File: src/rtl/alu_pkg.sv
// Shared definitions for the ALU sharing controller: opcodes, widths, FSM states.
package alu_pkg;

    localparam int DATA_W_DEF = 4;
    localparam int OP_W_DEF   = 3;

    localparam logic [2:0] OP_NEG_A = 3'b000;
    localparam logic [2:0] OP_NEG_B = 3'b001;
    localparam logic [2:0] OP_ADD   = 3'b010;
    localparam logic [2:0] OP_SUB   = 3'b011;
    localparam logic [2:0] OP_AND   = 3'b100;
    localparam logic [2:0] OP_OR    = 3'b101;
    localparam logic [2:0] OP_MUL   = 3'b110;
    localparam logic [2:0] OP_XOR   = 3'b111;

    typedef enum logic [1:0] {
        IDLE,
        EXEC,
        RESP
    } state_t;

endpackage

File: src/rtl/alu_share_ctrl_rr_arb2.sv
// Two-way round-robin arbiter; the pointer moves to the loser of each grant.
module rr_arb2 (
    input  logic       clk,
    input  logic       reset,
    input  logic [1:0] valid,
    input  logic       advance,
    output logic [1:0] grant,
    output logic       gnt_id,
    output logic       rr_ptr
);

    always_comb begin
        gnt_id = 1'b0;
        unique case (1'b1)
            (valid == 2'b11): gnt_id = rr_ptr;
            (valid == 2'b10): gnt_id = 1'b1;
            default:          gnt_id = 1'b0;
        endcase
        grant = 2'b00;
        if (|valid)
            grant = gnt_id ? 2'b10 : 2'b01;
    end

    always_ff @(posedge clk or posedge reset) begin
        if (reset)
            rr_ptr <= 1'b0;
        else if (advance)
            rr_ptr <= ~gnt_id;
    end

endmodule

File: src/rtl/alu_share_ctrl.sv
// Shares one combinational ALU between two requesters (IDLE -> EXEC -> RESP).
// Define ALU_GRANT_CNT_EN to add saturating per-requester grant counters.
module alu_share_ctrl
    import alu_pkg::*;
#(
    parameter int DATA_W = DATA_W_DEF,
    parameter int OP_W   = OP_W_DEF,
    parameter int CNT_W  = 8
) (
    input  logic                clk,
    input  logic                reset,
    input  logic [1:0]          req_valid,
    output logic [1:0]          req_ready,
    input  logic [2*DATA_W-1:0] req_a,
    input  logic [2*DATA_W-1:0] req_b,
    input  logic [2*OP_W-1:0]   req_op,
    output logic [1:0]          rsp_valid,
    input  logic [1:0]          rsp_ready,
    output logic [DATA_W-1:0]   rsp_data,
    output logic                rsp_cout,
    output logic [DATA_W-1:0]   alu_a,
    output logic [DATA_W-1:0]   alu_b,
    output logic [OP_W-1:0]     alu_sel,
    input  logic [DATA_W-1:0]   alu_out,
    input  logic                alu_cout
`ifdef ALU_GRANT_CNT_EN
    ,
    output logic [2*CNT_W-1:0]  grant_cnt
`endif
);

    state_t             state;
    logic               owner;
    logic [1:0]         grant;
    logic               gnt_id;
    logic               rr_ptr;
    logic               accept;
    logic [DATA_W-1:0]  sel_a;
    logic [DATA_W-1:0]  sel_b;
    logic [OP_W-1:0]    sel_op;

    assign accept    = (state == IDLE) && (|req_valid) && !reset;
    assign req_ready = accept ? grant : 2'b00;

    rr_arb2 u_arb (
        .clk     (clk),
        .reset   (reset),
        .valid   (req_valid),
        .advance (accept),
        .grant   (grant),
        .gnt_id  (gnt_id),
        .rr_ptr  (rr_ptr)
    );

    always_comb begin
        sel_a  = gnt_id ? req_a[2*DATA_W-1:DATA_W] : req_a[DATA_W-1:0];
        sel_b  = gnt_id ? req_b[2*DATA_W-1:DATA_W] : req_b[DATA_W-1:0];
        sel_op = gnt_id ? req_op[2*OP_W-1:OP_W]    : req_op[OP_W-1:0];
    end

    // ALU inputs only change on a grant, so the ALU never sees glitches.
    always_ff @(posedge clk or posedge reset) begin
        if (reset) begin
            state     <= IDLE;
            owner     <= 1'b0;
            alu_a     <= '0;
            alu_b     <= '0;
            alu_sel   <= '0;
            rsp_data  <= '0;
            rsp_cout  <= 1'b0;
            rsp_valid <= 2'b00;
        end else begin
            unique case (state)
                IDLE: begin
                    if (accept) begin
                        alu_a   <= sel_a;
                        alu_b   <= sel_b;
                        alu_sel <= sel_op;
                        owner   <= gnt_id;
                        state   <= EXEC;
                    end
                end
                EXEC: begin
                    rsp_data  <= alu_out;
                    rsp_cout  <= alu_cout;
                    rsp_valid <= owner ? 2'b10 : 2'b01;
                    state     <= RESP;
                end
                RESP: begin
                    if (rsp_ready[owner]) begin
                        rsp_valid <= 2'b00;
                        state     <= IDLE;
                    end
                end
                default: state <= IDLE;
            endcase
        end
    end

`ifdef ALU_GRANT_CNT_EN
    logic [CNT_W-1:0] cnt0;
    logic [CNT_W-1:0] cnt1;

    always_ff @(posedge clk or posedge reset) begin
        if (reset) begin
            cnt0 <= '0;
            cnt1 <= '0;
        end else begin
            if (req_ready[0] && req_valid[0] && !(&cnt0))
                cnt0 <= cnt0 + 1'b1;
            if (req_ready[1] && req_valid[1] && !(&cnt1))
                cnt1 <= cnt1 + 1'b1;
        end
    end

    assign grant_cnt = {cnt1, cnt0};
`endif

endmodule

File: config.mk
export PLATFORM = asap7
export DESIGN_NAME = alu_share_ctrl
export DESIGN_NICKNAME = d
export VERILOG_FILES = /design/src/rtl/alu_pkg.sv /design/src/rtl/alu_share_ctrl_rr_arb2.sv /design/src/rtl/alu_share_ctrl.sv
export SDC_FILE = /design/constraint.sdc
export NUM_CORES = 1
export LEC_CHECK = 0
export BUFFER_PORTS_ARGS = -buffer_cell BUFx2_ASAP7_75t_R
export CORE_MARGIN = 1.2
export CORE_UTILIZATION = 40
export CORNER = TC
export CTS_BUF_LIST = BUFx16f_ASAP7_75t_R
export DETAILED_ROUTE_END_ITERATION = 12
export GPL_TIMING_DRIVEN = 0
export PLACE_DENSITY = 0.73
export SLEW_MARGIN = 20
export SYNTH_ARGS = -nofsm -noshare
export SYNTH_HDL_FRONTEND = slang
export SYNTH_SLANG_ARGS = --single-unit
File: constraint.sdc
# times in ps, capacitances in fF
create_clock -name clk -period 180 [get_ports clk]
set_input_delay 27 -clock clk [delete_from_list [all_inputs] [get_ports clk]]
set_output_delay 27 -clock clk [all_outputs]
set_load 0.5 [all_outputs]
==> summary.md, run 1 <==
| Metric | Value |
|---|---|
| Clk root buf | BUFx16f |
| Worst reg-to-reg path cell count | 5 |
| Clock transition at the registers of the reported paths | 10 ps |
| Placed inst area | 20.5 um2 |
| FF/Latch Area | 8.34 um2 |
| Num CTS Buffers | 3 |
| Min Tclk post-route | 229 ps |
| Slew HR | 0.842 |
| Post-synth top area share | 0.572 |
| Crit-path leading delay family | flip-flops |
| Setup Skew | 1.42 ps |
| Critical Path AT | 202 ps |
| Crit end category | primary output |
| Setup ws final | -48.7 ps |
| Status | finished, violations left |
| Gpl congestion | 0.489 |
| Max Slew Vio Count | 0 |
| Least-Margin Pin Slew | 50.5 ps |
| Post-Synthesis Cells | 90 |
| H-tree depth | 1 |
| Post-synth ARST share | 1.00 |
| # setup viols final | 16 |
| N_diodes | 0 |
| Clk sinks | 22 |
| CTS max path bufs | 2 |
| Layout cell share with drive strength beyond 1 | 0.534 |
| Leakage | 17.1 nW |
| Die Height | 8.44 um |
| Post-DRT Antenna Nets | 0 |
| Ys flop type | DFFASRHQNx1 |
| Most frequent cells after synthesis | INVx1, DFFASRHQNx1, AO222x2, AO21x1, OA21x2 |
| Critical Path Max Stage Delay | 61 ps |
| Hold Violations, Final | 0 |
| Post-route cell area | 22.7 um2 |
| Hold WC Path Type | in -> async |
| TritonCTS clock tree | done |
| I/O Pins | 53 |
| Number of global-route vias before repair | 1228 |
| Top cell type by total area after synthesis | DFFASRHQNx1 |
| Average size of a mapped cell | 0.162 um2 |
| All-Layer GR Usage | 0.0603 |
| Row Count | 21 |
| DP HPWL | 253 um |
| Max Cap Viol | 0 |
| Post-Place Setup Slack | -46.0 ps |
| PortBufs | 52 |
| Setup TNS | -592 ps |
| Failing checks | setup timing |
| P&R area growth vs syn | 55.8% |
| Final core utilization | 0.668 |
| DRT iter0 DRCs | 22 |
| Nets@finish | 208 |
| Register area share after synthesis | 0.572 |
| Non-Filler Instances | 216 |
| Levels on crit path | 4 |
| R2R Setup Slk | -44 ps |
| Via count | 1202 |
| Placed instance count | 205 |
| Synth area leaders | DFFASRHQNx1, AO222x2, INVx1, AO21x1, OA21x2 |
| Wire per inst | 1.54 um |
| CP max-delay cell | DFFASRHQNx1 |
| Total grt overflow | 0 |
| Yosys cell types | 18 |
| Area occupied by multi-input gates | 4.52 um2 |
| Final period util | 1.27 |
| Fillers | 199 |
| Capturing point of the worst reg2reg path | alu_sel[1] |
| Seq cells post-synth | 22 |
| Post-CTS Hold Buffers | 0 |
| Pwr dens | 33900 nW/um2 |
| Final WL | 332 um |
| Largest net degree at the start of global routing | 24 |
| Worst-path cell chain | AND3x2 -> OA211x2 -> BUFx12f -> BUFx6f |
| First-pass GRT wire length | 534 um |
| Core area | 34.0 um2 |
| Die ar. | 71.2 um2 |
| RR Startpoint | state[1] |
| Critical Path Source Type | flop |
| Ys Warns | 1 |
| Die span in x | 8.44 um |
| Highest clock rate | 4370 MHz |
| Starting Density | 0.429 |
| Unrepaired setup endpoints after global routing | true |
| Critical path class | reg -> out |
| CP Buf/Inv Count | 2 |
| DRC | 0 |
| Skew-Pair Late Insertion Delay | 36 ps |
| Peak VDD IR | 0.00965 V |
| Worst Path Required | 153 ps |
| Crit path max fanout | 3 |
| Syn Std Cell Area | 14.6 um2 |
| Most numerous cell in the Yosys netlist | INVx1 |
| Vias per cell | 5.56 |
| TritonRoute pass-1 iters | 4 |
state kept, by name, indices dropped and copies added, names as in the netlist, 2 cells and up:
| register | cells |
|---|---|
| rsp_data | 4 |
| alu_a | 4 |
| alu_sel | 3 |
| rsp_valid | 2 |
| alu_b | 4 |
| state | 2 |
metrics by stage:
stage               hold WS (ps)  power (mW)
floorplan                   17.6       0.473
global placement            41.0       0.569
detailed placement          41.9       0.574
CTS                         3.61       0.770
global route                1.27       0.800
finish                      2.68       0.770
cell type report:
cell class	count	share of cell area
Tap cell	42	0.0539
Clock buffer	3	0.0424
Multi-Input combinational cell	37	0.199
Clock inverter	1	0.00257
Buffer	3	0.0244
Inverter	26	0.0539
Tie cell	22	0.0424
Sequential cell	22	0.367
Timing Repair Buffer	60	0.214
logic make-up after synthesis:
| family | Yosys count | share of synthesized area |
|---|---|---|
| and+or+nand+nor | 5 | 0.0310 |
| other | 1 | 0.00300 |
| AOI/OAI and AO/OA | 32 | 0.275 |
| buffers and inverters | 30 | 0.119 |
| DFF | 22 | 0.572 |
cells in the final DEF (no fill, tap or decap), drive strengths merged, types with 2 or more instances in the layout:
cell type   n
AND3        2
TIEHI      22
BUF        66
OA21        5
AO21       10
INV        27
DFFASRHQN  22
AO222      11
OA211       4
how the worst max path moves through the flow:
stage	end	startpoint	slack, ps
after CTS	req_ready[0]	state[1]	-50
after global placement	alu_sel[2]	reset	-43
after floorplan	alu_a[0]	state[1]	-18
final	req_ready[0]	state[1]	-49
after global routing	req_ready[0]	state[1]	-55
after detailed placement	alu_b[0]	reset	-46
metal layers:
layer	vias to the layer above	track usage	routed length, um
M1	456	-	-
M2	624	0.120	117
M3	100	0.109	140
M4	22	0.0441	52
M5	0	0.0280	21
M6	0	0	0
M7	-	0	0
report_power, final:
group | total, mW | internal [mW] | switching [mW] | leakage, nW
Combinational | 0.333 | 0.198 | 0.135 | 11.7
Clock | 0.171 | 0.117 | 0.0543 | 1.59
Sequential | 0.265 | 0.242 | 0.0230 | 3.83
Total | 0.770 | 0.557 | 0.212 | 17.1
repair_timing:
item | CTS | global route
resized for setup | 12 | 2
setup endpoints to repair | 23 | 16
setup buffers | 7 | 1
endpoints found under the hold margin | 0 | 0
pin swaps | 3 | 3
(Power assumes the default switching activity.)
==> inputs of run 2 (changes only) <==
Settings changed: CTS_BUF_LIST BUFx16f_ASAP7_75t_R to BUFx8_ASAP7_75t_R.
==> run 2 against run 1 <==
Net effect:
- the flow still finishes with violations (setup timing)
- critical path depth unchanged
- cell count increased by 0.93%
- cell area about the same
- critical path type unchanged
==> summary.md, run 2 (same netlist as run 1, synthesis figures left out) <==
| Metric | Value |
|---|---|
| Levels on crit path | 4 |
| Final period util | 1.33 |
| H-tree depth | 1 |
| Placed instance count | 205 |
| Setup TNS | -720 ps |
| Post-DRT Antenna Nets | 0 |
| CTS max path bufs | 2 |
| Max Slew Vio Count | 0 |
| Via count | 1208 |
| RR Startpoint | state[1] |
| Sequential power share | 0.365 |
| Nets@finish | 210 |
| Min Tclk post-route | 239 ps |
| P&R area growth vs syn | 55.9% |
| Wire per inst | 1.56 um |
| Critical Path Source Type | flop |
| Total Power | 0.724 mW |
| Worst Path Required | 153 ps |
| CP max-delay cell | DFFASRHQNx1 |
| Capturing point of the worst reg2reg path | alu_sel[1] |
| Fillers | 206 |
| PortBufs | 52 |
| Die Height | 8.44 um |
| Post-route cell area | 22.7 um2 |
| TritonRoute pass-1 iters | 2 |
| Most common cell after layout, fill and taps aside | BUFx2 |
| Crit path max fanout | 3 |
| N_diodes | 0 |
| Crit path to | req_ready[0] |
| Peak VDD IR | 0.00807 V |
| Critical path origin | state[1] |
| Placed inst area | 20.5 um2 |
| TritonCTS clock tree | done |
| Number of global-route vias before repair | 1228 |
| Crit end category | primary output |
| First-pass GRT wire length | 539 um |
| Num CTS Buffers | 3 |
| Skew-Pair Late Insertion Delay | 45 ps |
| Largest net degree at the start of global routing | 23 |
| Hold Violations, Final | 0 |
| Clk root buf | BUFx8 |
| Critical path class | reg -> out |
| Leakage | 17.1 nW |
| Combinational power share | 0.469 |
| All-Layer GR Usage | 0.0607 |
| Slew HR | 0.707 |
| # setup viols final | 16 |
| Starting Density | 0.429 |
| Status | finished, violations left |
| Regs by FF count | alu_a (4), alu_b (4), rsp_data (4) |
| Post-Place Setup Slack | -46.0 ps |
| Failing checks | setup timing |
| Final WL | 339 um |
| Layout cell share with drive strength beyond 1 | 0.540 |
| Vias per cell | 5.54 |
| Clock transition at the registers of the reported paths | 16 ps |
| CP Buf/Inv Count | 2 |
| I/O Pins | 53 |
| Clock share of power | 0.166 |
| Commonest non-fill, non-tap cells in the layout | BUFx2, INVx1, DFFASRHQNx1, TIEHIx1, AO222x2 |
| Die span in x | 8.44 um |
| DRT iter0 DRCs | 24 |
| Max Cap Viol | 0 |
| Critical Path AT | 212 ps |
| Gpl congestion | 0.489 |
| Highest clock rate | 4180 MHz |
| Crit-path leading delay family | flip-flops |
| Sw frac | 0.282 |
| DRC | 0 |
| Clk sinks | 22 |
| Non-Filler Instances | 218 |
| Setup Skew | 1.59 ps |
| Final core utilization | 0.669 |
| Sw power | 0.205 mW |
| R2R Setup Slk | -56 ps |
| Total grt overflow | 0 |
| Cell Int Power | 0.520 mW |
| Worst-path cell chain | AND3x2 -> OA211x2 -> BUFx12f -> BUFx6f |
| Pwr dens | 31900 nW/um2 |
| Row Count | 21 |
| Core area | 34.0 um2 |
| Hold WC Path Type | in -> reg |
| Fin Hold WS | 4.79 ps |
| Least-Margin Pin Slew | 93.9 ps |
| Critical Path Max Stage Delay | 62 ps |
| DP HPWL | 253 um |
| Worst reg-to-reg path cell count | 6 |
| Setup ws final | -59.2 ps |
| Unrepaired setup endpoints after global routing | true |
| Die ar. | 71.2 um2 |
[run 2: how the worst min path moves through the flow]
stage,from,to,depth (start not counted)
final,alu_out[2],rsp_data[2],2
after CTS,alu_out[2],rsp_data[2],2
after global placement,reset,rsp_data[3],2
after global routing,alu_out[1],rsp_data[1],2
after floorplan,reset,alu_a[0],1
after detailed placement,reset,rsp_data[3],2
[run 2: layer usage]
metal	share of wire	wire, um	track usage
M2	0.36	122	0.122
M3	0.42	143	0.112
M4	0.14	48	0.0382
M5	0.071	24	0.0292
M6	0	0	0
M7	0	0	0
[run 2: what timing repair did]
action | 4_1_cts | 5_1_grt
resized for setup | 12 | 5
setup buffers | 7 | 3
pin swaps | 3 | 3
setup endpoints to repair | 23 | 16
gates cloned | 0 | 0
endpoints found under the hold margin | 22 | 0
hold buffers | 1 | 0
[run 2: power groups by stage]
stage | sequential (mW) | clock, mW | combinational [mW]
after floorplan | 0.265 | 0 | 0.207
after CTS | 0.264 | 0.121 | 0.333
after detailed placement | 0.269 | 0 | 0.305
after global placement | 0.268 | 0 | 0.301
after global routing | 0.268 | 0.125 | 0.361
final | 0.264 | 0.120 | 0.340
[run 2: cell type report]
class | count | area (um2) | area share
Tie cell | 22 | 0.962 | 0.0423
Timing Repair Buffer | 62 | 5.21 | 0.229
Clock buffer | 4 | 0.700 | 0.0308
Multi-Input combinational cell | 37 | 4.52 | 0.199
Sequential cell | 22 | 8.34 | 0.367
Inverter | 26 | 1.22 | 0.0539
Tap cell | 42 | 1.22 | 0.0539
Buffer | 3 | 0.554 | 0.0244
